`src/rtl/param_stack.sv`:
```
// ----------------------------------------------------------------------------
// param_stack
// Parametrised LIFO stack with occupancy tracking, full/empty flags and sticky
// error flags. It can either overwrite the oldest entry when pushed while full
// (circular) or drop the push (saturating). It also provides a
// non-destructive top-of-stack peek and a registered, qualified pop-data
// output. Everything runs in a single clock domain.
//
// Parameters
//   STACK_WIDTH      width of one stack word
//   STACK_ADDR_BITS  log2 of depth (must be >= 1); DEPTH = 2**STACK_ADDR_BITS
//   WRAP_MODE        1: push when full overwrites the oldest entry
//                    0: push when full is dropped
//
// Ports
//   i_clk        clock, rising edge
//   i_rst        asynchronous active-high reset
//   i_push       push i_data this cycle
//   i_pop        pop top-of-stack this cycle
//   i_data       word to push
//   i_clr_err    synchronous clear of the sticky error flags
//   o_pop_data   word removed by the last accepted pop (registered)
//   o_pop_valid  1-cycle pulse: o_pop_data updated this cycle
//   o_tos        current top-of-stack peek, 0 when empty
//   o_count      number of valid entries, 0..DEPTH
//   o_empty      o_count == 0
//   o_full       o_count == DEPTH
//   o_overflow   sticky: push attempted while full
//   o_underflow  sticky: pop-only attempted while empty
// ----------------------------------------------------------------------------
module param_stack #(
  parameter int STACK_WIDTH     = 18,
  parameter int STACK_ADDR_BITS = 4,
  parameter int WRAP_MODE       = 1
) (
  input  logic                       i_clk,
  input  logic                       i_rst,
  input  logic                       i_push,
  input  logic                       i_pop,
  input  logic [STACK_WIDTH-1:0]     i_data,
  input  logic                       i_clr_err,
  output logic [STACK_WIDTH-1:0]     o_pop_data,
  output logic                       o_pop_valid,
  output logic [STACK_WIDTH-1:0]     o_tos,
  output logic [STACK_ADDR_BITS:0]   o_count,
  output logic                       o_empty,
  output logic                       o_full,
  output logic                       o_overflow,
  output logic                       o_underflow
);

  localparam int DEPTH = 2 ** STACK_ADDR_BITS;
  localparam int CW    = STACK_ADDR_BITS + 1;
  localparam logic [CW-1:0]              DEPTH_C = CW'(DEPTH);
  localparam logic [CW-1:0]              ONE_C   = CW'(1);
  localparam logic [STACK_ADDR_BITS-1:0] ONE_A   = STACK_ADDR_BITS'(1);

  logic [STACK_WIDTH-1:0]     mem [DEPTH];
  logic [STACK_ADDR_BITS-1:0] sp;
  logic [STACK_ADDR_BITS-1:0] sp_nxt;
  logic [STACK_ADDR_BITS-1:0] top;
  logic [CW-1:0]              count;
  logic [CW-1:0]              count_nxt;
  logic                       is_empty;
  logic                       is_full;
  logic                       wr_en;
  logic [STACK_ADDR_BITS-1:0] wr_addr;
  logic [STACK_WIDTH-1:0]     pop_data_nxt;
  logic                       pop_valid_nxt;
  logic                       ovf_set;
  logic                       unf_set;

  // Top entry sits just below the write pointer; wraps naturally at address width.
  assign top      = sp - ONE_A;
  assign is_empty = (count == CW'(0));
  assign is_full  = (count == DEPTH_C);
  assign o_count  = count;
  assign o_empty  = is_empty;
  assign o_full   = is_full;
  assign o_tos    = is_empty ? {STACK_WIDTH{1'b0}} : mem[top];

  // Decode push/pop into pointer, memory-write, pop-data and error updates.
  always_comb begin
    sp_nxt        = sp;
    count_nxt     = count;
    wr_en         = 1'b0;
    wr_addr       = sp;
    pop_data_nxt  = o_pop_data;
    pop_valid_nxt = 1'b0;
    ovf_set       = 1'b0;
    unf_set       = 1'b0;
    case ({i_push, i_pop})
      2'b10: begin
        if (!is_full) begin
          wr_en     = 1'b1;
          sp_nxt    = sp + ONE_A;
          count_nxt = count + ONE_C;
        end else if (WRAP_MODE != 0) begin
          // Circular: overwrite the oldest slot, occupancy stays at DEPTH.
          wr_en   = 1'b1;
          sp_nxt  = sp + ONE_A;
          ovf_set = 1'b1;
        end else begin
          ovf_set = 1'b1;
        end
      end
      2'b01: begin
        if (!is_empty) begin
          pop_data_nxt  = mem[top];
          pop_valid_nxt = 1'b1;
          sp_nxt        = sp - ONE_A;
          count_nxt     = count - ONE_C;
        end else begin
          unf_set = 1'b1;
        end
      end
      2'b11: begin
        if (!is_empty) begin
          // Replace: hand out the old top, store the new word in its place.
          pop_data_nxt  = mem[top];
          pop_valid_nxt = 1'b1;
          wr_en         = 1'b1;
          wr_addr       = top;
        end else begin
          // Bypass: the pushed word goes straight to the pop output.
          pop_data_nxt  = i_data;
          pop_valid_nxt = 1'b1;
        end
      end
      default: begin
        pop_valid_nxt = 1'b0;
      end
    endcase
  end

  // Pointer, occupancy, pop output and sticky error registers.
  always_ff @(posedge i_clk or posedge i_rst) begin
    if (i_rst) begin
      sp          <= '0;
      count       <= '0;
      o_pop_data  <= '0;
      o_pop_valid <= 1'b0;
      o_overflow  <= 1'b0;
      o_underflow <= 1'b0;
    end else begin
      sp          <= sp_nxt;
      count       <= count_nxt;
      o_pop_data  <= pop_data_nxt;
      o_pop_valid <= pop_valid_nxt;
      // A new error in the same cycle as a clear takes priority.
      if (ovf_set) begin
        o_overflow <= 1'b1;
      end else if (i_clr_err) begin
        o_overflow <= 1'b0;
      end
      if (unf_set) begin
        o_underflow <= 1'b1;
      end else if (i_clr_err) begin
        o_underflow <= 1'b0;
      end
    end
  end

  // Storage array; contents are not reset, writes are blocked while in reset.
  always_ff @(posedge i_clk) begin
    if (wr_en && !i_rst) begin
      mem[wr_addr] <= i_data;
    end
  end

endmodule

```
`config.mk`:
```
export PLATFORM = ihp-sg13g2
export DESIGN_NAME = param_stack
export DESIGN_NICKNAME = d
export VERILOG_FILES = /design/src/rtl/param_stack.sv
export SDC_FILE = /design/constraint.sdc
export NUM_CORES = 1
export LEC_CHECK = 0
export BUFFER_PORTS_ARGS = -buffer_cell sg13g2_buf_2
export CAP_MARGIN = 5
export CORE_MARGIN = 25
export CORE_UTILIZATION = 36
export DETAILED_ROUTE_END_ITERATION = 8
export PLACE_DENSITY = 0.49
export SYNTH_ARGS = -nofsm -noshare
export SYNTH_HDL_FRONTEND = slang
export SYNTH_SLANG_ARGS = --single-unit
```
`constraint.sdc`:
```
create_clock -name i_clk -period 2.5 [get_ports i_clk]
set_input_delay 0.125 -clock i_clk [delete_from_list [all_inputs] [get_ports i_clk]]
set_output_delay 0.125 -clock i_clk [all_outputs]
set_load 0.01 [all_outputs]
```
## Word level (Yosys, flattened, before mapping)

Memory sizes are Yosys's and may differ from the RTL's.
Cells that the tools add are included.

- Input bits: 23
- Bits in read-only memories: 0
- Logic and storage cells: 48
- Memories kept: 1
- Register bits: 30
- Output and inout port bits: 46
- Bits in latches: 0
- Bits in writable memories: 288

Memories:

| name | depth | width | read ports | clocked after Yosys merged registers in | write ports | RTL line | RTL |
|---|---|---|---|---|---|---|---|
| mem | 16 | 18 | 1 | 0 | 1 | 58 | `logic [STACK_WIDTH-1:0] mem [DEPTH];` |

- Add/subtract/negate cells: 4
- Multiplexer cells: 22
- Eq/ne operators: 6
- Reduce and logical (&&, ||, !) cells: 9
- $lt $le $gt $ge: 0
- Div/mod/pow operators: 0
- Shift operators: 0
- Bitwise gates (word level): 0
- Multipliers: 0

Operators by type and width:

| cell | count |
|---|---|
| $mux 18 | 3 |
| $pmux 18 s2 | 1 |
| $mux 1 | 10 |
| $mux 5 | 2 |
| $pmux 5 s2 | 1 |
| $mux 4 | 2 |
| $pmux 4 s2 | 1 |
| $reduce_bool 2->1 | 4 |
| $add 5x1->5 const B | 1 |
| $eq 5x5->1 const B | 1 |
| $logic_not 5->1 | 1 |
| $sub 5x1->5 const B | 1 |
| $add 4x1->4 const B | 1 |
| $eq 2x2->1 const B | 2 |
| $ne 2x2->1 const B | 2 |
| $pmux 1 s2 | 2 |
| $sub 4x1->4 const B | 1 |
| $reduce_and 3->1 | 1 |
| $eq 2x1->1 const B | 1 |
| $reduce_and 2->1 | 1 |
| $logic_and 1x1->1 | 1 |
| $logic_not 1->1 | 1 |

## Depth between registers and ports, before layout

Gate-level depths: netlist of run 1.

- Depth after elaboration: 6
- Depth in mapped cells: 11
- Mapped depth without buffers: 7

## Worst setup path before layout of run 1

No wires, ideal clock.

- Kind: input port to flip-flop
- Start point: in i_rst
- End point: mem mem[11][10]
- Setup time: 0.122 ns
- Stages on the path: 7
- Data required time: 2.378 ns
- Setup slack: 1.034 ns
- Buffers on the path: 2
- Data arrival time: 1.343 ns
- Cells stage by stage: inv_1 nand2_1 nor2_1 and3_1 buf_8 buf_16 mux2_1

- Longest elaborated chain between the ends: 4

RTL lines:

| item | RTL line | RTL |
|---|---|---|
| start, declared | 37 | `input logic i_rst,` |
| $logic_not 1->1 | 166 | `if (wr_en && !i_rst) begin` |
| $logic_and 1x1->1 | 166 |  |
| $mux 1 | 166 |  |
| $mux 1 (implied by the code) | 167 | `mem[wr_addr] <= i_data;` |
| end, declared | 58 |  |

Every way passes these cells.

## Worst setup path in the final report of run 1

- Start point: reg sp[1]
- End point: out o_tos[1]

- Longest elaborated chain between the ends: 3

RTL lines:

| item | RTL line | RTL |
|---|---|---|
| start, declared | 59 | `logic [STACK_ADDR_BITS-1:0] sp;` |
| start signal, assigned | 146 | `sp <= sp_nxt;` |
| $sub 4x1->4 | 74 | `assign top = sp - ONE_A;` |
| $mem_v2 16x18 | -- |  |
| $mux 18 | 80 | `assign o_tos = is_empty ? {STACK_WIDTH{1'b0}} : mem[top];` |
| end, declared | 44 | `output logic [STACK_WIDTH-1:0] o_tos,` |

Every way passes these cells.

==> results of run 1 <==
==> what timing repair did <==
item	CTS	global route
endpoints found under the hold margin	1	0
setup endpoints to repair	0	9
hold buffers	1	0
resized for setup	0	6
==> power by group through the flow <==
| stage | Clock, W | Combinational, W | Sequential [W] |
|---|---|---|---|
| after floorplan | 0 | 0.00433 | 0.0107 |
| after global placement | 0 | 0.00642 | 0.0110 |
| after detailed placement | 0 | 0.00644 | 0.0110 |
| after CTS | 0.00445 | 0.00648 | 0.0109 |
| after global routing | 0.00463 | 0.00706 | 0.0111 |
| final | 0.00442 | 0.00640 | 0.0109 |
==> per-stage QoR <==
stage | hold slack, ps | util (%) | total power [W] | worst slack, ps
after CTS | 11.01 | 42.65 | 0.02188 | 2.376
after floorplan | 249.6 | - | 0.01501 | 1034
after global placement | 276.2 | 39.74 | 0.01740 | 356.2
final | 62.72 | 42.67 | 0.02174 | 200.2
after detailed placement | 277.4 | 39.74 | 0.01744 | 356.0
after global routing | 20.82 | 42.67 | 0.02280 | 15.29
==> flip-flops by register name (all words and copies together), names as in the netlist <==
name and flops:
o_pop_valid 1, sp 4, o_count 5, o_pop_data 18, o_overflow 1, o_underflow 1, mem 288
==> cell usage after synthesis (all sizes together) <==
library cell | n | share of area [%]
mux2 | 312 | 20
inv | 19 | 0.42
and2 | 26 | 0.83
nand4 | 2 | 0.077
tiehi | 1 | 0.026
a221oi | 29 | 1.5
xor2 | 1 | 0.051
and3 | 13 | 0.58
nor2 | 64 | 1.7
mux4 | 12 | 1.6
a21o | 20 | 0.89
nor4 | 6 | 0.31
a22oi | 38 | 1.5
and4 | 1 | 0.051
a21oi | 55 | 1.8
xnor2 | 11 | 0.56
dfrbpq | 318 | 55
nand2 | 56 | 1.4
buf | 136 | 6.0
or3 | 7 | 0.31
nand2b | 38 | 1.2
o21ai | 73 | 2.3
or2 | 10 | 0.32
nand3 | 19 | 0.61
nor3 | 20 | 0.64
nand3b | 5 | 0.22
nor2b | 10 | 0.32
==> area by class of cell <==
class | instances | area share [%]
inverter | 19 | 0.3573
clock buffer | 49 | 6.734
multi-input combinational | 828 | 33.32
sequential | 318 | 47.20
tie | 288 | 6.333
timing repair buffer | 238 | 6.031
clock inverter | 1 | 0.02199
==> final timing paths <==
kind | from | to | slack [ps]
max in group asynchronous | i_rst | o_pop_valid | 1720
worst max register to register | sp[1] | mem[8][17] | 340
worst min register to register | o_pop_data[4] | o_pop_data[4] | 280
worst max-delay path | sp[1] | o_tos[1] | 200
min in group asynchronous | i_rst | sp[0] | 230
worst min-delay path | i_data[16] | mem[12][16] | 60
==> layer usage <==
metal   up-vias  routed length (um)  GRT usage, %
Metal5        -                  23             0
Metal1     5462                   -             -
Metal4       10                1264       0.09378
Metal3      149               32580         14.31
Metal2     4999               35180         18.99
==> cells by family (layout without fill, tap and decap cells) <==
| family | count (synthesis) | in the layout | synth area share, % |
|---|---|---|---|
| buffers and inverters | 155 | 307 | 6.404 |
| AOI/OAI and AO/OA | 215 | 215 | 7.939 |
| other | 1 | 288 | 0.02556 |
| and+or+nand+nor | 277 | 277 | 8.589 |
| xor gates and xnor gates | 12 | 12 | 0.6135 |
| muxes | 324 | 324 | 21.56 |
| DFF | 318 | 318 | 54.87 |
==> metrics.md, run 1 <==
| Metric | Value |
|---|---|
| Critical path, cell by cell | `buf_1 -> buf_1 -> buf_1 -> buf_2 -> mux2_1 -> a221oi_1 -> a221oi_1 -> a21oi_1 -> nor2_1 -> buf_2` |
| Fill cell count | `4560` |
| DR pass1 iterations | `6` |
| Post-route ant nets | `0` |
| Internal power | `0.01594 W` |
| Sw Pwr | `slightly below 0.006 W` |
| Comb pwr share | `29.4%` |
| Switching share of total power | `26.69%` |
| Die H | `330.8 um` |
| Fraction of layout cells with a size suffix above 1 | `8.960%` |
| I/O pins | `69` |
| H-Tree Level Count | `3` |
| Clk slew on worst S/H paths | `30 ps` |
| Num CTS Buffers | `49` |
| Syn Area/Cell | `approximately 22 um^2` |
| Hold depth | `2` |
| Most common cell after layout, fill and taps aside | `dfrbpq_1` |
| Max Cap Viol | `0` |
| Area grow syn2layout | `16.24%` |
| Root buf cell | `buf_16` |
| CP Launch Type | `flip-flop` |
| Number of vias per cell | `just over 6` |
| Period Utilization, post-route | `91.99%` |
| Initial Utilization | `36.70%` |
| Status | `finished clean` |
| Reg2Reg Depth | `9` |
| # setup viols final | `0` |
| CP Class | `flip-flop to output port` |
| Most numerous cell on the critical path | `buf_1` |
| Avg WL per Cell | `39.66 um` |
| Tapcells | `0` |
| Clk buf depth | `3` |
| Max VDD drop | `0.006570 V` |
| Clock latency on the worst-skew pair | `270 ps` |
| Placed cells | `1690` |
| Post-CTS Setup Inserts | `0` |
| Non-Filler Instances | `1741` |
| Cell area after synthesis | `28390 um^2` |
| Power Dens Cells | `~660 nW/um^2` |
| Unique cell type count in the Yosys netlist | `38` |
| Skew final | `6.013 ps` |
| CP required | `2380 ps` |
| Placement Cell Area | `30740 um^2` |
| Fin crit period | `~2300 ps` |
| Total number of vias | `between 10000 and 15000` |
| Register area share after synthesis | `54.87%` |
| Final hold violations | `0` |
| Final Wtd Congestion | `0.4691` |
| Antenna cells | `0` |
| WL final | `69.05 mm` |
| Slowest cell on the critical path | `dfrbpq_1` |
| CTS sink cnt | `318` |
| Number of global-route vias before repair | `11510` |
| All-layer global routing usage | `slightly above 8%` |
| Hold Crit Class | `primary input to flip-flop` |
| Static leakage | `slightly below 3000 nW` |
| Clock power frac | `20.3%` |
| Slew Viols, Final | `0` |
| Largest net degree at the start of global routing | `9` |
| Multi-input gate area | `11000 um^2` |
| Syn Inst Count | `1302` |
| Worst-margin pin slew | `510.1 ps` |
| Remaining Overflow, GRT | `0` |
| Die W | `330.8 um` |
| Worst EP arrival | `2170 ps` |
| Die area | `109400 um^2` |
| First-pass GRT wire length | `97.90 mm` |
| Dpl hpwl | `52.29 mm` |
| Number of synthesis warnings | `1` |
| Peak Freq | `0.4348 GHz` |
| Most frequent cells in the layout | `318 x dfrbpq_1, 311 x mux2_1, 288 x tiehi, 143 x buf_1, 87 x buf_2` |
| #FFs+latches synth | `318` |
| Setup TNS | `0 ps` |
| Final instance area | `around 33000 um^2` |
| FP Rows | `73` |
| Critical path depth | `10` |
| DRC errors left | `0` |
| Area taken by flip-flops and latches | `approximately 16000 um^2` |
| Family with the most delay on the worst path | `buffers and inverters` |
| Capturing element type of the critical path | `output port` |
| Sequential share of power | `50.3%` |
| CP max FO | `8` |
| Crit path buffers/inverters | `5` |
| Area of the core | `slightly below 80000 um^2` |
| Pins over their fanout limit | `0` |
| Final #Nets | `1765` |
| CTS tree | `done` |
| CP peak stage delay | `about 230 ps` |
| Initial antenna violation count | `0` |
| Initial DRC Count | `~520` |
| I/O Buffers | `68` |
| Relative slew slack | `~80%` |
| Setup repair after global routing missed its margin | `false` |
No activity file was read; power rests on OpenSTA's default activity.
==> inputs of run 2 (changes only) <==
BUFFER_PORTS_ARGS = -buffer_cell sg13g2_buf_4   (was -buffer_cell sg13g2_buf_2)
PLACE_DENSITY = 0.51   (was 0.49)
clock period = 1.95 ns   (was 2.5 ns; I/O delays follow)
==> run 2 against run 1 <==
Net effect: count of clock-buffer cells in the layout unchanged; via count increased by 2.5%; design area is 3.7% higher; critical path type is now flip-flop to flip-flop; highest routed layer unchanged.
==> metrics.md, run 2 (synthesis results as in run 1) <==
| Metric | Value |
|---|---|
| End of the worst register-to-register path | `mem[12][4]` |
| Static leakage | `2908 nW (-2.2%)` |
| DR pass1 iterations | `4 (-2)` |
| Worst setup path startpoint | `o_count[0]` |
| Reg2Reg Depth | `7 (-2)` |
| Capturing element type of the critical path | `flip-flop` |
| Period Utilization, post-route | `97.56%` |
| Post-place setup slack | `52.61 ps (-303.4 ps)` |
| Setup slack, reg-to-reg | `50 ps (-290 ps)` |
| Post-route ant nets | `0 (unchanged)` |
| Biggest register | `mem` |
| Critical path depth | `7 (-3)` |
| Worst EP arrival | `2060 ps (-110 ps)` |
| CTS tree | `done` |
| Slowest cell on the critical path | `nand2_1` |
| Max VDD drop | `0.01269 V (+93%)` |
| Relative slew slack | `80.04% (+0.38 points)` |
| Skew final | `8.697 ps (+2.684 ps)` |
| Status | `finished clean` |
| Max FFs per register | `288 (unchanged)` |
| H-Tree Level Count | `3 (unchanged)` |
| Clk buf depth | `3 (unchanged)` |
| Fraction of layout cells with a size suffix above 1 | `12.88% (+3.9 points)` |
| WL Metal2 | `33.56 mm (-4.6%)` |
| Remaining Overflow, GRT | `0 (unchanged)` |
| Area of the core | `77350 um^2 (unchanged)` |
| Crit path buffers/inverters | `1 (-4)` |
| Die H | `330.8 um (unchanged)` |
| FP Rows | `73 (unchanged)` |
| Most common cell after layout, fill and taps aside | `dfrbpq_1` |
| CP max FO | `8 (unchanged)` |
| Total number of vias | `10880 (+2.5%)` |
| Final Total Pwr | `0.02871 W (+32%)` |
| Number of vias per cell | `6.067 (-0.54%)` |
| Root buf cell | `buf_16` |
| Fin crit period | `between 1500 and 2000 ps` |
| Area grow syn2layout | `20.53%` |
| Antenna cells | `0 (unchanged)` |
| Die W | `330.8 um (unchanged)` |
| Clk slew on worst S/H paths | `20 ps (about the same)` |
| Initial antenna violation count | `1 (+1)` |
| Most numerous cell on the critical path | `mux2_1` |
| Pins over their fanout limit | `0 (unchanged)` |
| # setup viols final | `0 (unchanged)` |
| CP peak stage delay | `430 ps (+200 ps)` |
| Tapcells | `0 (unchanged)` |
| All-layer global routing usage | `7.978% (-0.26 points)` |
| Reg-to-reg startpoint | `o_count[0]` |
| Largest net degree at the start of global routing | `9 (unchanged)` |
| Dpl hpwl | `50.60 mm (-3.2%)` |
| Non-Filler Instances | `1794 (+3.0%)` |
| I/O pins | `69 (unchanged)` |
| Final setup margin | `47.49 ps (-152.7 ps)` |
| Hold slack | `43.95 ps (-18.78 ps)` |
| Power Dens Cells | `839.0 nW/um^2 (+27%)` |
| Setup repair after global routing missed its margin | `true` |
| Metal4 routed WL | `1.450 mm (+15%)` |
| CP required | `2100 ps (-280 ps)` |
| Slew Viols, Final | `0 (unchanged)` |
| Final Wtd Congestion | `0.4689 (about the same)` |
| Avg WL per Cell | `37.03 um (-6.6%)` |
| Final #Nets | `1818 (+3.0%)` |
| Metal3 wire len | `31.39 mm (-3.6%)` |
| Crit path to | `mem[12][4]` |
| Initial Utilization | `36.70% (unchanged)` |
| DRC errors left | `0 (unchanged)` |
| Final hold violations | `0 (unchanged)` |
| Die area | `109400 um^2 (unchanged)` |
| Peak Freq | `0.5256 GHz` |
| Number of global-route vias before repair | `11770 (+2.2%)` |
| Initial DRC Count | `488 (-5.4%)` |
| Family with the most delay on the worst path | `simple AND/OR/NAND/NOR gates` |
| Placed cells | `1725 (+2.1%)` |
| Hold Crit Class | `primary input to flip-flop` |
| CP Launch Type | `flip-flop` |
| Critical path, cell by cell | `nor4_2 -> nand2_2 -> a21oi_2 -> mux2_1 -> nand2_1 -> buf_2 -> mux2_1` |
| I/O Buffers | `68 (unchanged)` |
| Worst-margin pin slew | `500.5 ps (-9.611 ps)` |
| Most frequent cells in the layout | `315 x dfrbpq_1, 311 x mux2_1, 288 x tiehi, 134 x buf_1, 84 x buf_4` |
| Finished Core Util | `44.24% (+1.6 points)` |
| First-pass GRT wire length | `96.00 mm (-1.9%)` |
| Clock latency on the worst-skew pair | `280 ps (about the same)` |
| CTS sink cnt | `318 (unchanged)` |
| CP Class | `flip-flop to flip-flop` |
| Max Cap Viol | `0 (unchanged)` |
| Num CTS Buffers | `49 (unchanged)` |
| WL final | `66.44 mm (-3.8%)` |
## run 2: changes by cell type in the layout (fill, tap and decap cells not counted), sizes merged
| cell | previous run | this run |
|---|---|---|
| buf | 286 | 329 |
| dlygate4sd3 | 1 | 11 |
## run 2: layout make-up
type	count	area (um^2)
inverters	19	130.6
multi-input cells	828	11090
clock inverters	1	7.258
repair buffers	291	3094
flip-flops and latches	318	15580
fillers	4562	43130
tie cells	288	2090
clock buffers	49	2223
## run 2: per-layer routing
layer   global-route usage (%)  share of wire (%)  vias to the layer above
Metal1                       -                  -                     5582
Metal2                   18.30                 51                     5133
Metal4                  0.1837                2.2                        2
Metal3                   13.85                 47                      167
Metal5                       0              0.054                        -
## run 2: worst reg2reg max path, stage by stage (launching register included)
cell and delay (ps):
dfrbpq_1 250, nor4_2 230, nand2_2 210, a21oi_2 130
mux2_1 160, nand2_1 430, buf_2 230, mux2_1 150
## run 2: how the worst min path moves through the flow
stage | from | cells after the start | endpoint
2_1_floorplan | i_clr_err | 2 | o_overflow
3_3_place_gp | o_pop_data[3] | 2 | o_pop_data[3]
3_5_place_dp | o_pop_data[15] | 2 | o_pop_data[15]
4_1_cts | i_data[1] | 2 | mem[2][1]
5_1_grt | i_data[13] | 2 | mem[10][13]
6_report | i_data[13] | 2 | mem[12][13]
## run 2: report_power, final
group / switching (W) / internal, W
clock: 0.00200 / 0.00366
combinational: 0.00446 / 0.00458
sequential: 0.00104 / 0.0130
total: 0.00750 / 0.0212
## run 2: per-stage QoR
step           instance area, um^2  setup TNS (ps)
2_1_floorplan                30470               0
3_3_place_gp                 31430               0
3_5_place_dp                 31430               0
4_1_cts                      33970          -9.978
5_1_grt                      34220           -1771
6_report                     34220               0
## run 2: what timing repair did
item                                    4_1_cts  5_1_grt
hold buffers                                 10        1
endpoints found under the setup margin       17       67
setup buffers                                 3        6
gates resized for setup                      33       44
pin swaps                                     7       12
endpoints found under the hold margin        24        1
==> inputs of run 3 (changes only) <==
ABC_AREA = 1   (was default)
PLACE_DENSITY = 0.5   (was 0.51)
==> run 3 against run 2 <==
Net effect: sequential share of layout area is 5.0 points lower; synthesized cell count is 71% higher; worst hold slack worse by 2.1 ps; flip-flop and latch count unchanged; via count grew 45%; non-clock buffer count rose by 139; setup slack gained 63 ps; clock skew fell by 2.0 ps; highest routed layer is now Metal4.
==> metrics.md, run 3 <==
| Metric | Value |
|---|---|
| Area of the core | `89440 um^2 (+16%)` |
| Xor-xnor portion of the synthesized cell area | `0.4028% (-0.21 points)` |
| Largest area contributor in the netlist | `dfrbpq_1` |
| Internal power | `0.02105 W (-0.73%)` |
| Setup repair after global routing missed its margin | `true` |
| Dpl hpwl | `66.11 mm (+31%)` |
| I/O Buffers | `68 (unchanged)` |
| Capturing element type of the critical path | `output port` |
| Syn Area/Cell | `14.55 um^2 (-33%)` |
| Skew final | `6.711 ps (-1.986 ps)` |
| Switching share of total power | `31.71% (+5.6 points)` |
| CP max FO | `7 (-1)` |
| Yosys top cell area share | `48.03% (-6.8 points)` |
| H-Tree Level Count | `3 (unchanged)` |
| Setup slack, reg-to-reg | `160 ps (+110 ps)` |
| Die W | `350.2 um (+5.8%)` |
| Static leakage | `3363 nW (+16%)` |
| CTS tree | `done` |
| Peak Freq | `0.5437 GHz (+3.4%)` |
| Hold Crit Class | `primary input to flip-flop` |
| Remaining Overflow, GRT | `0 (unchanged)` |
| Initial antenna violation count | `0 (-1)` |
| CP Class | `flip-flop to output port` |
| Most common cell in the netlist | `nand2_1` |
| Final instance area | `38450 um^2 (+12%)` |
| Post-synthesis simple-gate area fraction | `38.18% (+30 points)` |
| Worst-margin pin slew | `311.7 ps (-188.8 ps)` |
| Fraction of layout cells with a size suffix above 1 | `13.57% (+0.69 points)` |
| Reg-to-reg startpoint | `o_count[2]` |
| Status | `finished clean` |
| Relative slew slack | `87.57% (+7.5 points)` |
| Slew Viols, Final | `0 (unchanged)` |
| Biggest register | `mem` |
| Clk slew on worst S/H paths | `20 ps (about the same)` |
| Final hold violations | `0 (unchanged)` |
| I/O pins | `69 (unchanged)` |
| First-pass GRT wire length | `123.9 mm (+29%)` |
| Comb pwr share | `37.3% (+5.8 points)` |
| Multiplexer share of the synthesized area | `0% (-22 points)` |
| Most common cell after layout, fill and taps aside | `nand2_1` |
| Total number of vias | `15740 (+45%)` |
| Worst setup path startpoint | `sp[1]` |
| WL final | `85.24 mm (+28%)` |
| Post-place setup slack | `-12.02 ps (-64.63 ps)` |
| Final setup margin | `110.8 ps (+63.32 ps)` |
| Placement Cell Area | `35510 um^2 (+13%)` |
| Synth top area cells | `dfrbpq_1 48%, nand2_1 21%, nand3_1 10%` |
| Die area | `122600 um^2 (+12%)` |
| Register area share after synthesis | `48.03% (-6.8 points)` |
| CTS sink cnt | `318 (unchanged)` |
| Die H | `350.2 um (+5.8%)` |
| Hold depth | `3 (+1)` |
| Max Cap Viol | `0 (unchanged)` |
| All-layer global routing usage | `9.020% (+1.0 points)` |
| FP Rows | `79 (+8.2%)` |
| Most frequent cells in the layout | `944 x nand2_1, 365 x nand3_1, 315 x dfrbpq_1, 288 x tiehi, 204 x buf_1` |
| Final #Nets | `2817 (+55%)` |
| Max VDD drop | `0.06625 V (+420%)` |
| CP Launch Type | `flip-flop` |
| Area grow syn2layout | `18.55%` |
| Avg WL per Cell | `30.52 um (-18%)` |
| Pins over their fanout limit | `0 (unchanged)` |
| Antenna cells | `0 (unchanged)` |
| Compound-Gate Fraction of Synth Area | `3.435% (-4.5 points)` |
| Max FFs per register | `288 (unchanged)` |
| Period Utilization, post-route | `94.32% (-3.2 points)` |
| CP required | `1850 ps (-250 ps)` |
| Primary FF master, synth | `dfrbpq_1` |
| Post-synth top cells | `952 x nand2_1, 365 x nand3_1, 318 x dfrbpq_1` |
| Largest net degree at the start of global routing | `9 (unchanged)` |
| Post-route ant nets | `0 (unchanged)` |
| Clock latency on the worst-skew pair | `280 ps (about the same)` |
| Root buf cell | `buf_16` |
| #FFs+latches synth | `318 (unchanged)` |
| DR pass1 iterations | `4 (unchanged)` |
| Worst EP arrival | `1740 ps (-320 ps)` |
| Initial DRC Count | `872 (+79%)` |
| Cell area after synthesis | `32430 um^2 (+14%)` |
| Setup TNS | `0 ps (unchanged)` |
| Syn Inst Count | `2229 (+71%)` |
| Number of synthesis warnings | `1 (unchanged)` |
| End of the worst register-to-register path | `mem[12][1]` |
| Sequential share of power | `44.1% (-4.7 points)` |
| Final Wtd Congestion | `0.4927 (+5.1%)` |
| Power Dens Cells | `801.9 nW/um^2 (-4.4%)` |
| Tapcells | `0 (unchanged)` |
| Sw Pwr | `0.009775 W (+30%)` |
| Fin crit period | `1839 ps (-63.32 ps)` |
| Largest family of logic cells by synthesized area | `simple AND/OR/NAND/NOR gates` |
| # setup viols final | `0 (unchanged)` |
| Reg2Reg Depth | `12 (+5)` |
| Crit path to | `o_tos[4]` |
| Number of vias per cell | `5.635 (-7.1%)` |
| Clock power frac | `18.6% (-1.1 points)` |
| Clk buf depth | `3 (unchanged)` |
| DRC errors left | `0 (unchanged)` |
| Unique cell type count in the Yosys netlist | `26 (-32%)` |
| Num CTS Buffers | `49 (unchanged)` |
| Initial Utilization | `36.26% (-0.44 points)` |
| Number of global-route vias before repair | `16020 (+36%)` |
run 3: worst min path at each step:
stage,from,endpoint,slack (ps)
3_3_place_gp,i_clr_err,o_overflow,250
5_1_grt,i_data[14],mem[0][14],9
3_5_place_dp,i_clr_err,o_overflow,250
2_1_floorplan,i_clr_err,o_overflow,170
6_report,i_data[14],mem[0][14],40
4_1_cts,i_data[14],mem[0][14],1
run 3: cells by family (layout without fill, tap and decap cells):
| family | count (synthesis) | in the layout |
|---|---|---|
| simple gates | 1534 | 1534 |
| flops | 318 | 318 |
| buf+inv | 247 | 524 |
| compound gates | 120 | 120 |
| xor+xnor | 9 | 9 |
| other cells | 1 | 288 |
run 3: final cells by class:
type                    instances  area, um^2
tie cells                     288        2090
fillers                      5662       51000
multi-input cells            1663       13730
inverters                      44       248.6
repair buffers                430        4569
clock buffers                  49        2223
flip-flops and latches        318       15580
clock inverters                 1       7.258
run 3: power by group through the flow:
stage / clock [W] / combinational, W / sequential, W
floorplan: 0 / 0.00639 / 0.0134
global placement: 0 / 0.0106 / 0.0136
detailed placement: 0 / 0.0107 / 0.0137
CTS: 0.00576 / 0.0110 / 0.0136
global route: 0.00601 / 0.0127 / 0.0138
finish: 0.00572 / 0.0115 / 0.0136
run 3: critical path, cell delays in order (launching register included):
cell and delay, ps:
dfrbpq_2 260, nor2_2 140, nand2_2 110, xnor2_1 120, buf_2 220, buf_2 200
nand3_1 150, a21oi_2 130, buf_4 130
run 3: through the flow:
stage / hold slack (ps) / power, W / util [%] / std cells
final: 41.86 / 0.03083 / 42.99 / 2793
after global routing: 8.735 / 0.03252 / 42.99 / 2793
after CTS: 1.272 / 0.03041 / 42.57 / 2777
after detailed placement: 252.5 / 0.02432 / 39.70 / 2714
after global placement: 249.0 / 0.02425 / 39.70 / 2714
after floorplan: 171.3 / 0.01976 / - / 2516
run 3: routing by layer:
| metal | track usage [%] | up-vias | wire length [um] |
|---|---|---|---|
| Metal1 | - | 8194 | - |
| Metal2 | 21.57 | 7272 | 44060 |
| Metal3 | 15.11 | 273 | 39030 |
| Metal4 | 0 | 0 | 2145 |
| Metal5 | 0 | - | 0 |
run 3: what timing repair did:
item | 4_1_cts | 5_1_grt
setup endpoints to repair | 25 | 174
setup buffers | 6 | 16
pin swaps | 6 | 24
endpoints found under the hold margin | 14 | 0
resized for setup | 42 | 51
hold buffers | 7 | 0
